File: src/rtl/lj_lut_addr_gen_pkg.sv
// Shared constants and types for the LJ coefficient table address generator.
// Covers the table geometry, the IEEE-754 field positions and the output record.
package lj_lut_pkg;

  localparam int LJ_SEGMENTS  = 12;
  localparam int LJ_BIN_BITS  = 8;
  localparam int LJ_MIN_EXP   = 118;
  localparam int LJ_FRAC_W    = 23 - LJ_BIN_BITS;
  localparam int LJ_LUT_DEPTH = LJ_SEGMENTS * (2 ** LJ_BIN_BITS);

  localparam int LJ_SIGN_BIT = 31;
  localparam int LJ_EXP_MSB  = 30;
  localparam int LJ_EXP_LSB  = 23;
  localparam int LJ_MANT_MSB = 22;

  typedef struct packed {
    logic [31:0]          coef;
    logic [LJ_FRAC_W-1:0] frac;
    logic                 low_clamp;
    logic                 cutoff;
  } lj_lut_out_t;

endpackage

File: src/rtl/lj_lut_addr_gen_if.sv
// Input (ivalid/iready) and output (ovalid/oready) stream of the LJ table stage.
// The block under the slave modport consumes r2 and produces coef/frac/flags.
interface lj_lut_addr_gen_if
  import lj_lut_pkg::*;
#(
  parameter int FRAC_W = LJ_FRAC_W
) ();
  logic              ivalid;
  logic              iready;
  logic [31:0]       r2;
  logic              ovalid;
  logic              oready;
  logic [31:0]       coef;
  logic [FRAC_W-1:0] frac;
  logic              low_clamp;
  logic              cutoff;

  modport master (
    output ivalid, r2, oready,
    input  iready, ovalid, coef, frac, low_clamp, cutoff
  );

  modport slave (
    input  ivalid, r2, oready,
    output iready, ovalid, coef, frac, low_clamp, cutoff
  );
endinterface

File: src/rtl/lj_lut_skid_fifo.sv
// Small synchronous FIFO with occupancy count; absorbs table results that
// cannot stall while the downstream interpolator applies back-pressure.
module lj_lut_skid_fifo #(
  parameter int WIDTH = 49,
  parameter int DEPTH = 4
) (
  input  logic                       clock,
  input  logic                       resetn,
  input  logic                       wr_en,
  input  logic [WIDTH-1:0]           wr_data,
  input  logic                       rd_en,
  output logic [WIDTH-1:0]           rd_data,
  output logic [$clog2(DEPTH+1)-1:0] count
);
  localparam int PTR_W = $clog2(DEPTH);
  localparam int CNT_W = $clog2(DEPTH + 1);

  logic [WIDTH-1:0] mem [DEPTH];
  logic [PTR_W-1:0] wr_ptr_q, wr_ptr_d;
  logic [PTR_W-1:0] rd_ptr_q, rd_ptr_d;
  logic [CNT_W-1:0] count_q, count_d;

  // Pointers wrap explicitly so non-power-of-two depths stay correct.
  always_comb begin
    wr_ptr_d = wr_ptr_q;
    rd_ptr_d = rd_ptr_q;
    count_d  = count_q;
    if (wr_en) wr_ptr_d = (wr_ptr_q == PTR_W'(DEPTH - 1)) ? '0 : wr_ptr_q + 1'b1;
    if (rd_en) rd_ptr_d = (rd_ptr_q == PTR_W'(DEPTH - 1)) ? '0 : rd_ptr_q + 1'b1;
    case ({wr_en, rd_en})
      2'b10:   count_d = count_q + 1'b1;
      2'b01:   count_d = count_q - 1'b1;
      default: count_d = count_q;
    endcase
  end

  always_ff @(posedge clock or negedge resetn) begin
    if (!resetn) begin
      wr_ptr_q <= '0;
      rd_ptr_q <= '0;
      count_q  <= '0;
    end else begin
      wr_ptr_q <= wr_ptr_d;
      rd_ptr_q <= rd_ptr_d;
      count_q  <= count_d;
    end
  end

  always_ff @(posedge clock) begin
    if (wr_en) mem[wr_ptr_q] <= wr_data;
  end

  assign rd_data = mem[rd_ptr_q];
  assign count   = count_q;
endmodule

File: src/rtl/lj_lut_addr_gen.sv
// Splits an fp32 r^2 into segment/bin table address, tracks the 2-cycle table
// read with a shadow pipeline and buffers results in a credit-managed FIFO.
module lj_lut_addr_gen
  import lj_lut_pkg::*;
#(
  parameter int SEGMENTS   = LJ_SEGMENTS,
  parameter int BIN_BITS   = LJ_BIN_BITS,
  parameter int MIN_EXP    = LJ_MIN_EXP,
  parameter int ADDR_WIDTH = 12,
  parameter int FIFO_DEPTH = 4,
  parameter int FRAC_W     = LJ_FRAC_W
) (
  input  logic                  clock,
  input  logic                  resetn,
  lj_lut_addr_gen_if.slave      strm,
  output logic [ADDR_WIDTH-1:0] lut_address,
  output logic                  lut_rden,
  input  logic [31:0]           lut_q
);
  localparam int ENTRY_W = 32 + FRAC_W + 2;
  localparam int CNT_W   = $clog2(FIFO_DEPTH + 1);

  typedef struct packed {
    logic [ADDR_WIDTH-1:0] addr;
    logic [FRAC_W-1:0]     frac;
    logic                  low_clamp;
    logic                  cutoff;
  } lut_req_t;

  // Below-range inputs clamp to address 0; anything beyond the table, negative,
  // Inf or NaN maps to the all-ones address and is zeroed downstream.
  function automatic lut_req_t map_r2(input logic [31:0] v);
    lut_req_t r;
    int       seg;
    r   = '0;
    seg = int'(v[LJ_EXP_MSB:LJ_EXP_LSB]) - MIN_EXP;
    if (v[LJ_SIGN_BIT] || (v[LJ_EXP_MSB:LJ_EXP_LSB] == 8'hFF) || (seg >= SEGMENTS)) begin
      r.addr   = '1;
      r.cutoff = 1'b1;
    end else if (seg < 0) begin
      r.low_clamp = 1'b1;
    end else begin
      r.addr = ADDR_WIDTH'(seg * (2 ** BIN_BITS) + int'(v[LJ_MANT_MSB -: BIN_BITS]));
      r.frac = v[FRAC_W-1:0];
    end
    return r;
  endfunction

  logic                  accept;
  lut_req_t              req;
  logic                  vld_p1_q, vld_p1_d, vld_p2_q, vld_p3_q;
  logic [ADDR_WIDTH-1:0] addr_p1_q, addr_p1_d;
  logic [FRAC_W-1:0]     frac_p1_q, frac_p1_d, frac_p2_q, frac_p3_q;
  logic                  low_p1_q, low_p1_d, low_p2_q, low_p3_q;
  logic                  cut_p1_q, cut_p1_d, cut_p2_q, cut_p3_q;
  logic [CNT_W-1:0]      fifo_count;
  logic [ENTRY_W-1:0]    fifo_head;
  logic                  fifo_empty;
  logic                  fifo_rd;

  // Credits cover every result already committed to arrive, since the table cannot stall.
  assign strm.iready = (int'(fifo_count) + int'(vld_p1_q) + int'(vld_p2_q)
                        + int'(vld_p3_q)) < FIFO_DEPTH;

  always_comb begin
    accept    = strm.ivalid && strm.iready;
    req       = map_r2(strm.r2);
    vld_p1_d  = accept;
    addr_p1_d = accept ? req.addr      : addr_p1_q;
    frac_p1_d = accept ? req.frac      : frac_p1_q;
    low_p1_d  = accept ? req.low_clamp : low_p1_q;
    cut_p1_d  = accept ? req.cutoff    : cut_p1_q;
  end

  // Stage p1: address register; p2: table address reg; p3: table output reg.
  always_ff @(posedge clock or negedge resetn) begin
    if (!resetn) begin
      vld_p1_q  <= 1'b0;
      vld_p2_q  <= 1'b0;
      vld_p3_q  <= 1'b0;
      addr_p1_q <= '0;
    end else begin
      vld_p1_q  <= vld_p1_d;
      vld_p2_q  <= vld_p1_q;
      vld_p3_q  <= vld_p2_q;
      addr_p1_q <= addr_p1_d;
    end
  end

  always_ff @(posedge clock) begin
    frac_p1_q <= frac_p1_d;
    low_p1_q  <= low_p1_d;
    cut_p1_q  <= cut_p1_d;
    frac_p2_q <= frac_p1_q;
    low_p2_q  <= low_p1_q;
    cut_p2_q  <= cut_p1_q;
    frac_p3_q <= frac_p2_q;
    low_p3_q  <= low_p2_q;
    cut_p3_q  <= cut_p2_q;
  end

  assign lut_address = addr_p1_q;
  assign lut_rden    = vld_p1_q;

  // Output stage: FIFO head drives the stream; fields read as zero while empty.
  lj_lut_skid_fifo #(
    .WIDTH (ENTRY_W),
    .DEPTH (FIFO_DEPTH)
  ) u_fifo (
    .clock   (clock),
    .resetn  (resetn),
    .wr_en   (vld_p3_q),
    .wr_data ({lut_q, frac_p3_q, low_p3_q, cut_p3_q}),
    .rd_en   (fifo_rd),
    .rd_data (fifo_head),
    .count   (fifo_count)
  );

  assign fifo_empty     = (fifo_count == '0);
  assign fifo_rd        = !fifo_empty && strm.oready;
  assign strm.ovalid    = !fifo_empty;
  assign strm.coef      = fifo_empty ? '0   : fifo_head[ENTRY_W-1 -: 32];
  assign strm.frac      = fifo_empty ? '0   : fifo_head[FRAC_W+1:2];
  assign strm.low_clamp = fifo_empty ? 1'b0 : fifo_head[1];
  assign strm.cutoff    = fifo_empty ? 1'b0 : fifo_head[0];
endmodule

File: src/flat_wrapper.sv
// flat-port wrapper written by rule: the top's interface ports become plain ports
module lj_lut_addr_gen_flat import lj_lut_pkg::*;
#(
  parameter int SEGMENTS   = LJ_SEGMENTS,
  parameter int BIN_BITS   = LJ_BIN_BITS,
  parameter int MIN_EXP    = LJ_MIN_EXP,
  parameter int ADDR_WIDTH = 12,
  parameter int FIFO_DEPTH = 4,
  parameter int FRAC_W     = LJ_FRAC_W
)
  (clock, resetn, lut_address, lut_rden, lut_q, strm_ivalid, strm_r2, strm_oready, strm_iready, strm_ovalid, strm_coef, strm_frac, strm_low_clamp, strm_cutoff);
  lj_lut_addr_gen_if #(.FRAC_W(FRAC_W)) strm_i ();
  input  logic clock;
  input  logic resetn;
  output logic [ADDR_WIDTH-1:0] lut_address;
  output logic lut_rden;
  input  logic [31:0] lut_q;
  input wire logic [$bits(strm_i.ivalid)-1:0] strm_ivalid;
  input wire logic [$bits(strm_i.r2)-1:0] strm_r2;
  input wire logic [$bits(strm_i.oready)-1:0] strm_oready;
  output wire logic [$bits(strm_i.iready)-1:0] strm_iready;
  output wire logic [$bits(strm_i.ovalid)-1:0] strm_ovalid;
  output wire logic [$bits(strm_i.coef)-1:0] strm_coef;
  output wire logic [$bits(strm_i.frac)-1:0] strm_frac;
  output wire logic [$bits(strm_i.low_clamp)-1:0] strm_low_clamp;
  output wire logic [$bits(strm_i.cutoff)-1:0] strm_cutoff;
  assign strm_i.ivalid = strm_ivalid;
  assign strm_i.r2 = strm_r2;
  assign strm_i.oready = strm_oready;
  assign strm_iready = strm_i.iready;
  assign strm_ovalid = strm_i.ovalid;
  assign strm_coef = strm_i.coef;
  assign strm_frac = strm_i.frac;
  assign strm_low_clamp = strm_i.low_clamp;
  assign strm_cutoff = strm_i.cutoff;
  lj_lut_addr_gen #(.SEGMENTS(SEGMENTS), .BIN_BITS(BIN_BITS), .MIN_EXP(MIN_EXP), .ADDR_WIDTH(ADDR_WIDTH), .FIFO_DEPTH(FIFO_DEPTH), .FRAC_W(FRAC_W)) u_core (.clock(clock), .resetn(resetn), .strm(strm_i), .lut_address(lut_address), .lut_rden(lut_rden), .lut_q(lut_q));
endmodule
File: config.mk
export PLATFORM = ihp-sg13g2
export DESIGN_NAME = lj_lut_addr_gen_flat
export DESIGN_NICKNAME = d
export VERILOG_FILES = /design/src/rtl/lj_lut_addr_gen_pkg.sv /design/src/rtl/lj_lut_addr_gen_if.sv /design/src/rtl/lj_lut_skid_fifo.sv /design/src/rtl/lj_lut_addr_gen.sv /design/src/flat_wrapper.sv
export SDC_FILE = /design/constraint.sdc
export NUM_CORES = 1
export LEC_CHECK = 0
export ABC_AREA = 1
export BUFFER_PORTS_ARGS = -buffer_cell sg13g2_buf_2
export CAP_MARGIN = 20
export CORE_ASPECT_RATIO = 0.8
export CORE_UTILIZATION = 30
export CTS_CLUSTER_DIAMETER = 200
export CTS_CLUSTER_SIZE = 5
export DETAILED_ROUTE_END_ITERATION = 16
export SLEW_MARGIN = 20
export SYNTH_ARGS = -nofsm -noshare
export SYNTH_HDL_FRONTEND = slang
export SYNTH_SLANG_ARGS = --single-unit
File: constraint.sdc
create_clock -name clock -period 1 [get_ports clock]
set_input_delay 0.2 -clock clock [delete_from_list [all_inputs] [get_ports clock]]
set_output_delay 0.2 -clock clock [all_outputs]
set_load 0.005 [all_outputs]
File: ihp-sg13g2_excerpts/config.mk
# Some lines of ihp-sg13g2/config.mk
# The design's config.mk overrides what is set with ?=.
export DONT_USE_CELLS += \
sg13g2_lgcp_1 \
sg13g2_sighold \
sg13g2_slgcp_1 \
sg13g2_dfrbp_2
export IO_PLACER_V ?= Metal2
export IO_PLACER_H ?= Metal3
export MIN_ROUTING_LAYER    ?= Metal2
export MAX_ROUTING_LAYER    ?= Metal5
File: ihp-sg13g2_excerpts/tech.lef
# Some lines of ihp-sg13g2/lef/sg13g2_tech.lef
LAYER Metal1
  TYPE ROUTING ;
  DIRECTION HORIZONTAL ;
  PITCH 0.42 ;
  WIDTH 0.16 ;
END Metal1
LAYER Metal2
  TYPE ROUTING ;
  DIRECTION VERTICAL ;
  PITCH 0.48 ;
  WIDTH 0.20 ;
END Metal2
LAYER Metal3
  TYPE ROUTING ;
  DIRECTION HORIZONTAL ;
  PITCH 0.42 ;
  WIDTH 0.20 ;
END Metal3
LAYER Metal4
  TYPE ROUTING ;
  DIRECTION VERTICAL ;
  PITCH 0.48 ;
  WIDTH 0.20 ;
END Metal4
LAYER Metal5
  TYPE ROUTING ;
  DIRECTION HORIZONTAL ;
  PITCH 0.42 ;
  WIDTH 0.20 ;
END Metal5
# Some lines of ihp-sg13g2/lef/sg13g2_stdcell.lef
SITE CoreSite
  CLASS CORE ;
  SIZE 0.48 BY 3.78 ;
END CoreSite
File: ihp-sg13g2_excerpts/setRC.tcl
# Some lines of ihp-sg13g2/setRC.tcl
# Resistance in kohm and capacitance in pF, per um of wire. Final timing uses extracted values instead.
set_layer_rc -layer Metal2 -resistance 2.53519E-03 -capacitance 1.69121E-04
set_layer_rc -layer Metal3 -resistance 1.54329E-03 -capacitance 1.82832E-04
set_layer_rc -layer Metal4 -resistance 6.31424E-04 -capacitance 1.66454E-04
set_layer_rc -layer Metal5 -resistance 6.84051E-04 -capacitance 8.57431E-05
set_wire_rc -signal -resistance 2.07259E-03 -capacitance 1.73072E-04
set_wire_rc -clock -resistance 2.48603E-03 -capacitance 1.44812E-04
File: ihp-sg13g2_excerpts/cells.lib
/* Excerpt of the cell library that the flow read, with its values unchanged. Cells: for some kinds
   of gate, the type with the most total area after synthesis (run 1). Some cells of the worst setup
   path after synthesis (run 1) are included. Some of that path's arcs have their delay table, with
   only the index points near the path's slews and loads. The other tables are samples, cut to their
   first index points. Everything else is left out. */
/* ihp-sg13g2/lib/sg13g2_stdcell_typ_1p20V_25C.lib */
library (sg13g2_stdcell_typ_1p20V_25C) {
  delay_model : table_lookup;
  capacitive_load_unit (1,pf);
  leakage_power_unit : "1pW";
  time_unit : "1ns";
  voltage_unit : "1V";
  nom_temperature : 25;
  nom_voltage : 1.2;
  operating_conditions (sg13g2_stdcell_typ_1p20V_25C) {
    process : 1;
    temperature : 25;
    voltage : 1.2;
  }
  power_lut_template (POWER_7x7ds1) {
    variable_1 : input_transition_time;
    variable_2 : total_output_net_capacitance;
  }
  lu_table_template (TIMING_DELAY_7x7ds1) {
    variable_1 : input_net_transition;
    variable_2 : total_output_net_capacitance;
  }
  power_lut_template (passive_POWER_7x1ds1) {
    variable_1 : input_transition_time;
  }
  cell (sg13g2_a21oi_1) {
    area : 9.072;
    cell_leakage_power : 114.477;
    pin (Y) {
      direction : "output";
      function : "!((A1*A2)+B1)";
      max_capacitance : 0.3;
    }
    pin (A1) {
      direction : "input";
      capacitance : 0.00301392;
      rise_capacitance : 0.00298592;
      fall_capacitance : 0.00304192;
    }
    pin (A2) {
      direction : "input";
      capacitance : 0.00304949;
      rise_capacitance : 0.00309582;
      fall_capacitance : 0.00300316;
    }
    pin (B1) {
      direction : "input";
      capacitance : 0.00287829;
      rise_capacitance : 0.0029488;
      fall_capacitance : 0.00280779;
    }
  }
  cell (sg13g2_buf_8) {
    area : 23.5872;
    pin (X) {
      direction : "output";
      function : "A";
      max_capacitance : 2.4;
      timing () {
        related_pin : "A";
        timing_sense : positive_unate;
        timing_type : combinational;
        cell_fall (TIMING_DELAY_7x7ds1) {
          index_1 ("0.0186, 0.0966");
          index_2 ("0.001, 0.1872");
          values ( \
            "0.0630408, 0.128584", \
            "0.100198, 0.166951" \
          );
        }
      }
    }
    pin (A) {
      direction : "input";
      capacitance : 0.00856578;
      rise_capacitance : 0.00870885;
      fall_capacitance : 0.00842272;
    }
  }
  cell (sg13g2_dfrbpq_1) {
    area : 48.9888;
    cell_leakage_power : 510.516;
    pin (Q) {
      direction : "output";
      function : "IQ";
      max_capacitance : 0.3;
      timing () {
        related_pin : "CLK";
        timing_sense : non_unate;
        timing_type : rising_edge;
        cell_rise (TIMING_DELAY_7x7ds1) {
          index_1 ("0.0186, 0.0966, 0.174");
          index_2 ("0.001, 0.0234");
          values ( \
            "0.156312, 0.221556", \
            "0.193883, 0.259702", \
            "0.219552, 0.28525" \
          );
        }
      }
    }
    pin (CLK) {
      direction : "input";
      capacitance : 0.00276968;
      rise_capacitance : 0.00296935;
      fall_capacitance : 0.00253673;
      internal_power () {
        rise_power (passive_POWER_7x1ds1) {
          index_1 ("0.0186, 0.0966, 0.174");
          values ( \
            "0.0110468, 0.0106605, 0.0106869" \
          );
        }
      }
    }
    pin (D) {
      direction : "input";
      capacitance : 0.00141962;
      rise_capacitance : 0.00140953;
      fall_capacitance : 0.00142972;
    }
    pin (RESET_B) {
      direction : "input";
      capacitance : 0.00508666;
      rise_capacitance : 0.00509659;
      fall_capacitance : 0.00507838;
    }
    ff (IQ,IQN) {
      clear : "RESET_B'";
      clocked_on : "CLK";
      next_state : "D";
    }
  }
  cell (sg13g2_nand2_1) {
    area : 7.2576;
    cell_leakage_power : 81.2456;
    pin (Y) {
      direction : "output";
      function : "!(A*B)";
      max_capacitance : 0.3;
    }
    pin (A) {
      direction : "input";
      capacitance : 0.00288593;
      rise_capacitance : 0.00292764;
      fall_capacitance : 0.00284422;
    }
    pin (B) {
      direction : "input";
      capacitance : 0.00297812;
      rise_capacitance : 0.00309603;
      fall_capacitance : 0.0028602;
    }
  }
  cell (sg13g2_nand2_2) {
    area : 10.8864;
    pin (Y) {
      direction : "output";
      function : "!(A*B)";
      max_capacitance : 0.6;
      timing () {
        related_pin : "A";
        timing_sense : negative_unate;
        timing_type : combinational;
        cell_rise (TIMING_DELAY_7x7ds1) {
          index_1 ("0.0186, 0.0966");
          index_2 ("0.001, 0.0468");
          values ( \
            "0.0204448, 0.0866931", \
            "0.0389719, 0.129352" \
          );
        }
      }
    }
    pin (A) {
      direction : "input";
      capacitance : 0.00559162;
      rise_capacitance : 0.00568422;
      fall_capacitance : 0.00549903;
    }
    pin (B) {
      direction : "input";
      capacitance : 0.00571313;
      rise_capacitance : 0.00595231;
      fall_capacitance : 0.00547395;
    }
  }
  cell (sg13g2_nor2b_2) {
    area : 12.7008;
    pin (Y) {
      direction : "output";
      function : "!(A+!B_N)";
      max_capacitance : 0.6;
      timing () {
        related_pin : "A";
        timing_sense : negative_unate;
        timing_type : combinational;
        cell_rise (TIMING_DELAY_7x7ds1) {
          index_1 ("0.0186, 0.0966, 0.174");
          index_2 ("0.001, 0.0468");
          values ( \
            "0.0307219, 0.166918", \
            "0.0513053, 0.202243", \
            "0.0617032, 0.235822" \
          );
        }
      }
    }
    pin (A) {
      direction : "input";
      capacitance : 0.00567165;
      rise_capacitance : 0.00582798;
      fall_capacitance : 0.00551533;
    }
    pin (B_N) {
      direction : "input";
      capacitance : 0.00268047;
      rise_capacitance : 0.00272502;
      fall_capacitance : 0.00263592;
    }
  }
  cell (sg13g2_o21ai_1) {
    area : 9.072;
    cell_leakage_power : 126.64;
    pin (Y) {
      direction : "output";
      function : "!((A1+A2)*B1)";
      max_capacitance : 0.3;
      internal_power () {
        related_pin : "B1";
        rise_power (POWER_7x7ds1) {
          index_1 ("0.0186, 0.0966");
          index_2 ("0.001, 0.0234");
          values ( \
            "0.00172614, 0.00224959", \
            "0.00156982, 0.00200902" \
          );
        }
      }
    }
    pin (A1) {
      direction : "input";
      capacitance : 0.00337155;
      rise_capacitance : 0.00346418;
      fall_capacitance : 0.00327892;
    }
    pin (A2) {
      direction : "input";
      capacitance : 0.0033406;
      rise_capacitance : 0.00352754;
      fall_capacitance : 0.00315366;
    }
    pin (B1) {
      direction : "input";
      capacitance : 0.00320963;
      rise_capacitance : 0.00329962;
      fall_capacitance : 0.00311964;
    }
  }
}
Use of the excerpt's cells after synthesis (run 1) --
Instances and area:
- dfrbpq_1 | number 269, area 13178.0 µm²
- o21ai_1 | number 261, area 2367.8 µm²
- nand2_1 | number 280, area 2032.1 µm²
- a21oi_1 | number 99, area 898.1 µm²
- nand2_2 | number 22, area 239.5 µm²
- buf_8 | number 8, area 188.7 µm²
- nor2b_2 | number 11, area 139.7 µm²
- other types (18) | number 385, area 3126.2 µm²
- all cells | number 1335, area 22170.2 µm²

Worst setup path after synthesis (run 1), arc by arc --
OpenSTA, ideal clock, no wires.
Launch: kind reg2reg, clock arrival at the launching flip-flop 0.0000 ns
Arcs:
- dfrbpq_1 | arc CLK->Q, edge in and out rise->rise, input transition 0.0000 ns, load 0.0087 pF, cell delay 0.1698 ns, output arrival 0.1698 ns
- buf_8 | arc A->X, edge in and out rise->rise, input transition 0.0467 ns, load 0.0240 pF, cell delay 0.0786 ns, output arrival 0.2483 ns
- xnor2_1 | arc A->Y, edge in and out rise->rise, input transition 0.0267 ns, load 0.0029 pF, cell delay 0.0820 ns, output arrival 0.3303 ns
- nand2_1 | arc A->Y, edge in and out rise->fall, input transition 0.0665 ns, load 0.0055 pF, cell delay 0.0653 ns, output arrival 0.3956 ns
- nand2_2 | arc A->Y, edge in and out fall->rise, input transition 0.0516 ns, load 0.0055 pF, cell delay 0.0357 ns, output arrival 0.4314 ns
- nand3_1 | arc A->Y, edge in and out rise->fall, input transition 0.0315 ns, load 0.0036 pF, cell delay 0.0638 ns, output arrival 0.4952 ns
- buf_4 | arc A->X, edge in and out fall->fall, input transition 0.0563 ns, load 0.0223 pF, cell delay 0.0954 ns, output arrival 0.5906 ns
- buf_16 | arc A->X, edge in and out fall->fall, input transition 0.0330 ns, load 0.0534 pF, cell delay 0.0794 ns, output arrival 0.6700 ns
- buf_8 | arc A->X, edge in and out fall->fall, input transition 0.0264 ns, load 0.0525 pF, cell delay 0.0849 ns, output arrival 0.7549 ns
- nor2b_2 | arc A->Y, edge in and out fall->rise, input transition 0.0352 ns, load 0.0057 pF, cell delay 0.0494 ns, output arrival 0.8042 ns
- nand2_2 | arc A->Y, edge in and out rise->fall, input transition 0.0444 ns, load 0.0055 pF, cell delay 0.0452 ns, output arrival 0.8495 ns
- nand2_2 | arc A->Y, edge in and out fall->rise, input transition 0.0338 ns, load 0.0014 pF, cell delay 0.0247 ns, output arrival 0.8742 ns
At the end point: arrival 0.8742 ns, required time 0.8838 ns, slack 0.0097 ns

==> results of run 1 <==
-- worst paths after layout --
| path | cells past startpoint | start | slack [ns] | to |
|---|---|---|---|---|
| min reg2reg | 0 | u_core.frac_p2_q[8] | 0.19 | u_core.frac_p3_q[8] |
| max reg2reg | 13 | u_core.u_fifo.count[0] | -0.20 | u_core.lut_address[11] |
| min | 4 | strm_r2[13] | 0.15 | u_core.frac_p1_q[13] |
| max in group asynchronous | 2 | resetn | 0.64 | u_core.u_fifo.wr_ptr_q[0] |
| max | 9 | u_core.u_fifo.rd_ptr_q[0] | -0.37 | strm_coef[18] |
| min in group asynchronous | 1 | resetn | 0.17 | u_core.lut_address[4] |
-- sequential cells by signal (all words and copies together) (netlist names), 2 cells and up --
signal                  flops
u_core.frac_p1_q           15
u_core.frac_p2_q           15
u_core.frac_p3_q           15
u_core.lut_address         12
u_core.u_fifo.count         3
u_core.u_fifo.mem         196
u_core.u_fifo.rd_ptr_q      2
u_core.u_fifo.wr_ptr_q      2
-- where the power goes --
group / internal, uW / switching [uW]
registers: 20800 / 1510
clock network: 9410 / 3860
logic: 10400 / 8250
-- timing repair --
item	in CTS	in global routing
setup buffers	21	28
gates resized for setup	154	217
setup endpoints to repair	164	206
pin swaps	55	51
-- layout make-up --
type	instances	area, um^2	share of cell area (%)
flip-flops and latches	269	13200	39.5
multi-input cells	854	7910	23.7
repair buffers	390	6820	20.5
clock buffers	65	2950	8.84
tie cells	247	1790	5.37
inverters	117	688	2.06
clock inverters	1	5.44	0.0163
-- tightest hold or removal path, stage by stage --
cell and delay [ns]:
buf_2 0.06, nor2b_2 0.08, nand2_2 0.03, nand2_2 0.03
-- cell usage in the layout (no fill, tap or decap), types with 8 or more instances in the layout --
cell type  count
inv_1        112
a21oi_2       61
dfrbpq_1     261
nand3_1       58
buf_16       127
nor2b_2       14
buf_2        163
buf_4         24
buf_8         71
nand2_2       76
nand2_1      226
a21oi_1       41
nand2b_1     100
dfrbpq_2       8
o21ai_1      261
tiehi        247
buf_1         70
-- cells by family (layout without fill, tap and decap cells) --
family / after synthesis / in the layout / share of synthesized area, %
xor+xnor: 6 / 6 / 0.393
buf+inv: 211 / 573 / 7.25
simple gates: 485 / 485 / 18.0
other cells: 1 / 247 / 0.0327
flops: 269 / 269 / 59.4
compound gates: 363 / 363 / 14.9
-- per-stage QoR --
stage / TNS (ns) / instance area (um^2) / power (uW) / cells / worst slack [ns]
6_report: -21.45 / 33400 / 54200 / 1943 / -0.368
5_1_grt: -32.01 / 33400 / 56800 / 1943 / -0.480
4_1_cts: -20.38 / 31200 / 51700 / 1917 / -0.398
3_5_place_dp: -11.80 / 26900 / 35900 / 1831 / -0.263
3_3_place_gp: -8.54 / 26900 / 35500 / 1828 / -0.124
2_1_floorplan: 0 / 24000 / 29200 / 1581 / 0.00966
-- routing by layer --
metal	routed length (um)	global-route usage, %	vias to the layer above
Metal1	-	-	5520
Metal2	23600	13.5	4449
Metal3	21600	11.1	128
Metal4	647	0.0273	0
Metal5	0	0	-
==> results.json, run 1 <==
{
  "final_nets": 2010,
  "critPathTopFamily": "buffers and inverters",
  "drcViolationCount": 0,
  "arrival_ns": 1.17,
  "grt_overflow": 0,
  "hold_ws_ns": 0.151,
  "finalSetupViolCount": 85,
  "synth.distinct_cells": 25,
  "routedWlPerCell_um": 23.6,
  "status": "finished, violations left",
  "critical_path_peak_fanout": 6,
  "clockBufferDepth": 3,
  "yosysMostFrequentCell": "nand2_1",
  "cellPowerDensity_nw_per_um2": 1620,
  "final_core_util_pct": 46.2,
  "synthCells": 1335,
  "vias_per_cell": 5.20,
  "path_cells": "inv_8 -> buf_16 -> buf_16 -> buf_16 -> buf_8 -> a21oi_2 -> o21ai_1 -> a21oi_1 -> buf_2",
  "max_cap_violations": 0,
  "vias": 10100,
  "synth_top_area_share_pct": 59.4,
  "area_growth_pct": 50.5,
  "synth_area_um2": 22200,
  "clock-sinks": 269,
  "path_buf_inv": 6,
  "hold_violations": 0,
  "diodes": 0,
  "grt_antenna_before_repair": 0,
  "max_slew.worst_pin.slew_ns": 0.165,
  "port_buffers": 131,
  "max_stage_delay_ns": 0.22,
  "fill_cells": 4093,
  "htreeDepth": 3,
  "first_global_vias": 10500,
  "violations": "negative setup slack",
  "cp_common_cell": "buf_16",
  "start_util_pct": 30.7,
  "tritoncts": "built",
  "synth_area_leaders": "dfrbpq_1 59%, o21ai_1 11%, nand2_1 9.2%",
  "n_tap_cell": 0,
  "dieArea_um2": 94300,
  "cts_root_buf": "buf_16",
  "clock.fmax_ghz": 0.731,
  "ys_seq_area_share_pct": 59.4,
  "min_period_ns": 1.37,
  "worst_ir_drop_vdd_v": 0.0368,
  "cts_buffers": 63,
  "skew_ns": 0.00623,
  "synth_area_leader_cell": "dfrbpq_1",
  "core_region_area_um2": 72200,
  "drt_pass1_iterations": 4,
  "rows": 63,
  "ys_seq_elements": 269,
  "ys.warnings.count": 1,
  "die_x_um": 339,
  "drt_iter0_markers": 375,
  "synth_area_per_cell_um2": 16.6,
  "maxSlewHeadroom_pct": 93.4,
  "maxSlewViolCount": 0,
  "grt_max_degree": 9,
  "rsz0062_at_grt": "true",
  "p_leak_uw": 2.75,
  "dp_hpwl_mm": 32.8,
  "hold_buffers": 0,
  "antenna_left": 0,
  "grt_pass1_wl_mm": 68.3,
  "cp-end-kind": "output port",
  "synth_ff_type": "dfrbpq_1",
  "drv_fanout": 0,
  "clk_latency_ns": 0.28,
  "grtUsageTotal_pct": 6.10,
  "drive_above_1_share_pct": 28.6,
  "critPathKind": "reg -> out",
  "cp-start-kind": "flop",
  "boundaryPins": 132,
  "die_h_um": 278,
  "cp_slowest_cell": "dfrbpq_2",
  "routed_wl_mm": 45.9,
  "finalWorstSetupSlack_ns": -0.368,
  "post-route-period-util_pct": 137,
  "ys_top_cells_by_count": "280 x nand2_1, 269 x dfrbpq_1, 261 x o21ai_1, 113 x inv_1, 100 x nand2b_1",
  "place.gp.congestion": 0.544,
  "worstHoldPathType": "in -> reg",
  "clk_pin_slew_ns": 0.02,
  "cp.required_ns": 0.80
}
No activity file was read; power rests on OpenSTA's default activity.
==> inputs of run 2 (changes only) <==
--- a/config.mk
+++ b/config.mk
@@ -13,6 +13,8 @@
 export CTS_CLUSTER_DIAMETER = 200
 export CTS_CLUSTER_SIZE = 5
 export DETAILED_ROUTE_END_ITERATION = 16
+export PLACE_DENSITY_LB_ADDON = 0.2
+export SKIP_CTS_REPAIR_TIMING = 1
 export SLEW_MARGIN = 20
 export SYNTH_ARGS = -nofsm -noshare
 export SYNTH_HDL_FRONTEND = slang
==> run 2 against run 1 <==
Net effect:
- cell count fell by 1.7%
- die area stayed put
- utilization fell by 1.6 points
- maximum frequency rose by 2.2%
- design area fell by 3.4%
- largest cell class unchanged
- first-iteration DRC count down 32%
- clock power is essentially flat
- the flow still finishes with violations (negative setup slack)
- critical path type unchanged
==> results.json, run 2 (synthesized netlist as in run 1, its figures left out) <==
{
  "post-route-period-util_pct": 134,
  "worstHoldPathType": "in -> reg",
  "clk_latency_ns": 0.28,
  "cp-end-kind": "output port",
  "first_global_vias": 10200,
  "drt_iter0_markers": 254,
  "drt_pass1_iterations": 4,
  "port_buffers": 131,
  "maxSlewHeadroom_pct": 93.5,
  "path_cells": "inv_8 -> buf_4 -> buf_8 -> buf_8 -> a21oi_1 -> o21ai_1 -> a21oi_1 -> buf_2",
  "vias": 9733,
  "multiInputGateArea_um2": 7790,
  "cp-start-kind": "flop",
  "start_util_pct": 30.7,
  "p_clk_share_pct": 25.5,
  "drcViolationCount": 0,
  "grtUsageTotal_pct": 5.82,
  "top_register": "u_core.u_fifo.mem",
  "dp_hpwl_mm": 32.4,
  "vias_per_cell": 5.10,
  "place.gp.congestion": 0.525,
  "final_nets": 1977,
  "cp.required_ns": 0.80,
  "startpoint": "u_core.u_fifo.rd_ptr_q[0]",
  "cts_buffers": 63,
  "area_growth_pct": 45.3,
  "p_comb_share_pct": 31.7,
  "critPathKind": "reg -> out",
  "cp_slowest_cell": "dfrbpq_2",
  "min_period_ns": 1.34,
  "finalSetupViolCount": 81,
  "max_slew.worst_pin.slew_ns": 0.162,
  "arrival_ns": 1.14,
  "grt_max_degree": 9,
  "hp-start": "strm_r2[11]",
  "clockBufferDepth": 3,
  "cellPowerDensity_nw_per_um2": 1610,
  "timing.rr.start": "u_core.u_fifo.count[0]",
  "finalWorstSetupSlack_ns": -0.338,
  "grt_overflow": 0,
  "p_leak_uw": 2.77,
  "n_tap_cell": 0,
  "status": "finished, violations left",
  "core_region_area_um2": 72200,
  "dp_cells": 1818,
  "clk_pin_slew_ns": 0.02,
  "drv_fanout": 0,
  "tritoncts": "built",
  "max_cap_violations": 0,
  "cts_root_buf": "buf_16",
  "grt_antenna_before_repair": 0,
  "drive_above_1_share_pct": 27.0,
  "die_x_um": 339,
  "rows": 63,
  "antenna_left": 0,
  "die_h_um": 278,
  "boundaryPins": 132,
  "htreeDepth": 3,
  "internal-power_uw": 39100,
  "clock-sinks": 269,
  "mostFrequentLayoutCells": "261 x o21ai_1, 261 x dfrbpq_1, 247 x tiehi",
  "dp_slack_ns": -0.118,
  "regArea_um2": 13200,
  "largest_register_ffs": 196,
  "clock.fmax_ghz": 0.748,
  "diodes": 0,
  "critical_path_peak_fanout": 8,
  "p_seq_share_pct": 42.8,
  "hold_violations": 0,
  "violations": "negative setup slack",
  "routedWlPerCell_um": 22.8,
  "routed_wl_mm": 43.5,
  "p_switching_uw": 12900,
  "final_cells": 1910,
  "worst_ir_drop_vdd_v": 0.0246,
  "maxSlewViolCount": 0,
  "rsz0062_at_grt": "true",
  "fill_cells": 4287,
  "max_stage_delay_ns": 0.22,
  "grt_pass1_wl_mm": 65.1,
  "switching_share_pct": 24.9,
  "dieArea_um2": 94300,
  "skew_ns": 0.00756
}
## run 2: cell count changes in the layout (fill, tap and decap cells not counted), sizes merged
cell | before | now
buf | 455 | 422
## run 2: critical path, delay by kind of cell, from the launching register on
| family | cells | cell delay [ns] |
|---|---|---|
| flops | 1 | 0.22 |
| buf+inv | 5 | 0.42 |
| compound gates | 3 | 0.22 |
## run 2: cell type report
cell class | instances | share of cell area [%]
clock buffer | 65 | 9.15
tie | 247 | 5.56
sequential | 269 | 40.9
clock inverter | 1 | 0.0169
multi-input combinational | 854 | 24.2
timing repair buffer | 357 | 18.0
inverter | 117 | 2.19
## run 2: through the flow
| step | cell area [um^2] | hold WS, ns | setup TNS (ns) | utilization (%) | power, uW |
|---|---|---|---|---|---|
| final | 32200 | 0.154 | -17.07 | 44.6 | 52000 |
| after global routing | 32200 | 0.108 | -28.97 | 44.6 | 54800 |
| after CTS | 29900 | 0.108 | -24.72 | 41.3 | 49300 |
| after detailed placement | 26900 | 0.184 | -7.09 | 37.2 | 35800 |
| after global placement | 26900 | 0.184 | -5.08 | 37.2 | 35600 |
| after floorplan | 24000 | 0.184 | 0 | - | 29200 |
## run 2: power groups by stage
| stage | registers (uW) | clock network, uW | logic (uW) |
|---|---|---|---|
| floorplan | 21700 | 0 | 7470 |
| global placement | 22200 | 0 | 13400 |
| detailed placement | 22200 | 0 | 13600 |
| CTS | 22200 | 13500 | 13700 |
| global route | 22600 | 13900 | 18200 |
| finish | 22300 | 13200 | 16500 |
## run 2: worst paths after layout
path | endpoint | slack, ns | depth (start not counted)
worst max-delay path | strm_coef[26] | -0.34 | 8
worst min-delay path | u_core.frac_p1_q[11] | 0.15 | 4
worst max register to register | u_core.frac_p1_q[5] | -0.17 | 12
worst min register to register | u_core.frac_p3_q[0] | 0.19 | 0
max in group asynchronous | u_core.lut_address[6] | 0.59 | 2
min in group asynchronous | u_core.lut_address[0] | 0.20 | 1
## run 2: layer usage
| metal | wire, um | vias up | share of wire, % | global-route usage, % |
|---|---|---|---|---|
| Metal3 | 21100 | 69 | 49 | 11.0 |
| Metal4 | 281 | 2 | 0.65 | 0 |
| Metal2 | 22100 | 4213 | 51 | 12.4 |
| Metal5 | 3 | - | 0.0069 | 0 |
| Metal1 | - | 5449 | - | - |
==> inputs of run 3 (changes only) <==
--- a/config.mk
+++ b/config.mk
@@ -5,7 +5,6 @@
 export SDC_FILE = /design/constraint.sdc
 export NUM_CORES = 1
 export LEC_CHECK = 0
-export ABC_AREA = 1
 export BUFFER_PORTS_ARGS = -buffer_cell sg13g2_buf_2
 export CAP_MARGIN = 20
 export CORE_ASPECT_RATIO = 0.8
@@ -13,6 +12,7 @@
 export CTS_CLUSTER_DIAMETER = 200
 export CTS_CLUSTER_SIZE = 5
 export DETAILED_ROUTE_END_ITERATION = 16
+export GPL_ROUTABILITY_DRIVEN = 1
 export PLACE_DENSITY_LB_ADDON = 0.2
 export SKIP_CTS_REPAIR_TIMING = 1
 export SLEW_MARGIN = 20
==> run 3 against run 2 <==
Net effect:
- the flow still finishes with violations (negative setup slack)
- critical path depth is 2 lower
- via count is 31% lower
- sequential power is 7% lower
- design area is 9.6% lower
- sequential share of layout area is 4.3 points higher
- register-to-register slack better by 0.04 ns
- total power is 8.7% lower
- worst hold slack worse by 0.0094 ns
- highest routed layer is now Metal4
==> results.json, run 3 <==
{
  "clockBufferDepth": 3,
  "cp-end-kind": "output port",
  "synth_area_leader_cell": "dfrbpq_1",
  "largest_register_ffs": 196,
  "drt_pass1_iterations": 4,
  "cp_slowest_cell": "or3_2",
  "finalWorstSetupSlack_ns": -0.319,
  "hold_ws_ns": 0.144,
  "dp_hpwl_mm": 27.6,
  "finalSetupViolCount": 85,
  "die_h_um": 273,
  "top_register": "u_core.u_fifo.mem",
  "first_global_vias": 7790,
  "critPathTopFamily": "buffers and inverters",
  "synth_ff_type": "dfrbpq_1",
  "fin_area_um2": 29100,
  "min_period_ns": 1.32,
  "grt_max_degree": 9,
  "violations": "negative setup slack",
  "path_buf_inv": 4,
  "drv_fanout": 0,
  "start_util_pct": 30.5,
  "path_cells": "buf_1 -> or3_2 -> buf_8 -> buf_8 -> and2_1 -> buf_8",
  "worst_ir_drop_vdd_v": 0.0138,
  "n_tap_cell": 0,
  "synth_top_area_share_pct": 62.2,
  "synth.distinct_cells": 32,
  "yosysMostFrequentCell": "dfrbpq_1",
  "routedWlPerCell_um": 28.7,
  "maxSlewHeadroom_pct": 92.1,
  "place_area_um2": 25400,
  "vias": 6750,
  "max_slew.worst_pin.slew_ns": 0.199,
  "clk_pin_slew_ns": 0.02,
  "clock-sinks": 269,
  "clk_latency_ns": 0.27,
  "tritoncts": "built",
  "max_stage_delay_ns": 0.24,
  "cts_root_buf": "buf_16",
  "mostFrequentLayoutCells": "265 x dfrbpq_1, 247 x tiehi, 226 x mux2_1",
  "final_core_util_pct": 41.9,
  "metal2_length_mm": 18.0,
  "antenna_left": 0,
  "synthCells": 746,
  "worstHoldPathType": "in -> reg",
  "final_nets": 1335,
  "critPathKind": "reg -> out",
  "arrival_ns": 1.12,
  "diodes": 0,
  "area_growth_pct": 37.4,
  "post-route-period-util_pct": 132,
  "drt_iter0_markers": 144,
  "drcViolationCount": 0,
  "vias_per_cell": 5.32,
  "cp.required_ns": 0.80,
  "final_common_cell": "dfrbpq_1",
  "routed_wl_mm": 36.4,
  "boundaryPins": 132,
  "wl_metal3_mm": 18.3,
  "core_region_area_um2": 69500,
  "grt_pass1_wl_mm": 55.7,
  "synth_area_per_cell_um2": 28.4,
  "skew_ns": 0.00752,
  "htreeDepth": 3,
  "p_leak_uw": 2.78,
  "maxSlewViolCount": 0,
  "ys_top_cells_by_count": "269 x dfrbpq_1, 226 x mux2_1, 54 x and2_1, 49 x mux4_1, 26 x buf_1",
  "cts_buffers": 63,
  "status": "finished, violations left",
  "synth_area_um2": 21200,
  "cellPowerDensity_nw_per_um2": 1630,
  "ys_seq_elements": 269,
  "final_cells": 1268,
  "cp-start-kind": "flop",
  "tns_ns": -18.18,
  "grtUsageTotal_pct": 5.32,
  "grt_antenna_before_repair": 0,
  "port_buffers": 131,
  "grt_overflow": 0,
  "ys.warnings.count": 1,
  "rsz0062_at_grt": "true",
  "die_x_um": 332,
  "hold_violations": 0,
  "dp_cells": 1187,
  "dieArea_um2": 90600,
  "wl_metal4_um": 106,
  "clock.fmax_ghz": 0.758,
  "drive_above_1_share_pct": 23.9,
  "critical_path_peak_fanout": 6,
  "cp_common_cell": "buf_8",
  "rows": 62,
  "ys_seq_area_share_pct": 62.2,
  "synth_area_leaders": "dfrbpq_1 62%, mux2_1 19%, mux4_1 8.8%",
  "max_cap_violations": 0,
  "place.gp.congestion": 0.523
}
-- run 3: path summary, 6_finish.rpt --
path	startpoint	cells after the start	to	slack (ns)
max	u_core.u_fifo.count[1]	6	strm_coef[31]	-0.32
min	lut_q[30]	2	u_core.u_fifo.mem[3][47]	0.14
max in group asynchronous	resetn	2	u_core.vld_p3_q	0.60
min reg2reg	u_core.frac_p2_q[11]	0	u_core.frac_p3_q[11]	0.19
max reg2reg	u_core.u_fifo.count[1]	7	u_core.lut_address[7]	-0.13
min in group asynchronous	resetn	1	u_core.lut_address[0]	0.18
-- run 3: layout make-up --
| type | instances | area [um^2] |
|---|---|---|
| tie | 247 | 1790 |
| timing repair buffer | 266 | 3770 |
| multi-input combinational | 417 | 7400 |
| fill | 3997 | 40400 |
| inverter | 3 | 21.8 |
| clock buffer | 65 | 2950 |
| sequential | 269 | 13200 |
| clock inverter | 1 | 5.44 |
-- run 3: where the power goes --
group          internal (uW)  switching (uW)  total, uW
clock                   9410            3750      13200
sequential             19600            1220      20800
combinational           9200            4320      13500
total                  38200            9290      47500
-- run 3: cells by family (layout without fill, tap and decap cells) --
| group | Yosys count | count (layout) | synth area share [%] |
|---|---|---|---|
| compound gates | 38 | 38 | 1.90 |
| other cells | 1 | 247 | 0.0342 |
| flops | 269 | 269 | 62.2 |
| mux | 275 | 275 | 28.2 |
| xor+xnor | 7 | 7 | 0.479 |
| simple gates | 97 | 97 | 4.25 |
| buf+inv | 59 | 335 | 3.00 |
-- run 3: through the flow --
stage	setup WS [ns]	total power, uW
2_1_floorplan	-0.0605	28600
3_3_place_gp	-0.167	33300
3_5_place_dp	-0.188	33400
4_1_cts	-0.485	46700
5_1_grt	-0.418	49500
6_report	-0.319	47500
-- run 3: routing by layer --
metal / up-vias / track usage [%] / part of all wire (%)
Metal1: 3783 / - / -
Metal2: 2956 / 11.3 / 49
Metal3: 11 / 10.0 / 50
Metal4: 0 / 0 / 0.29
Metal5: - / 0 / 0
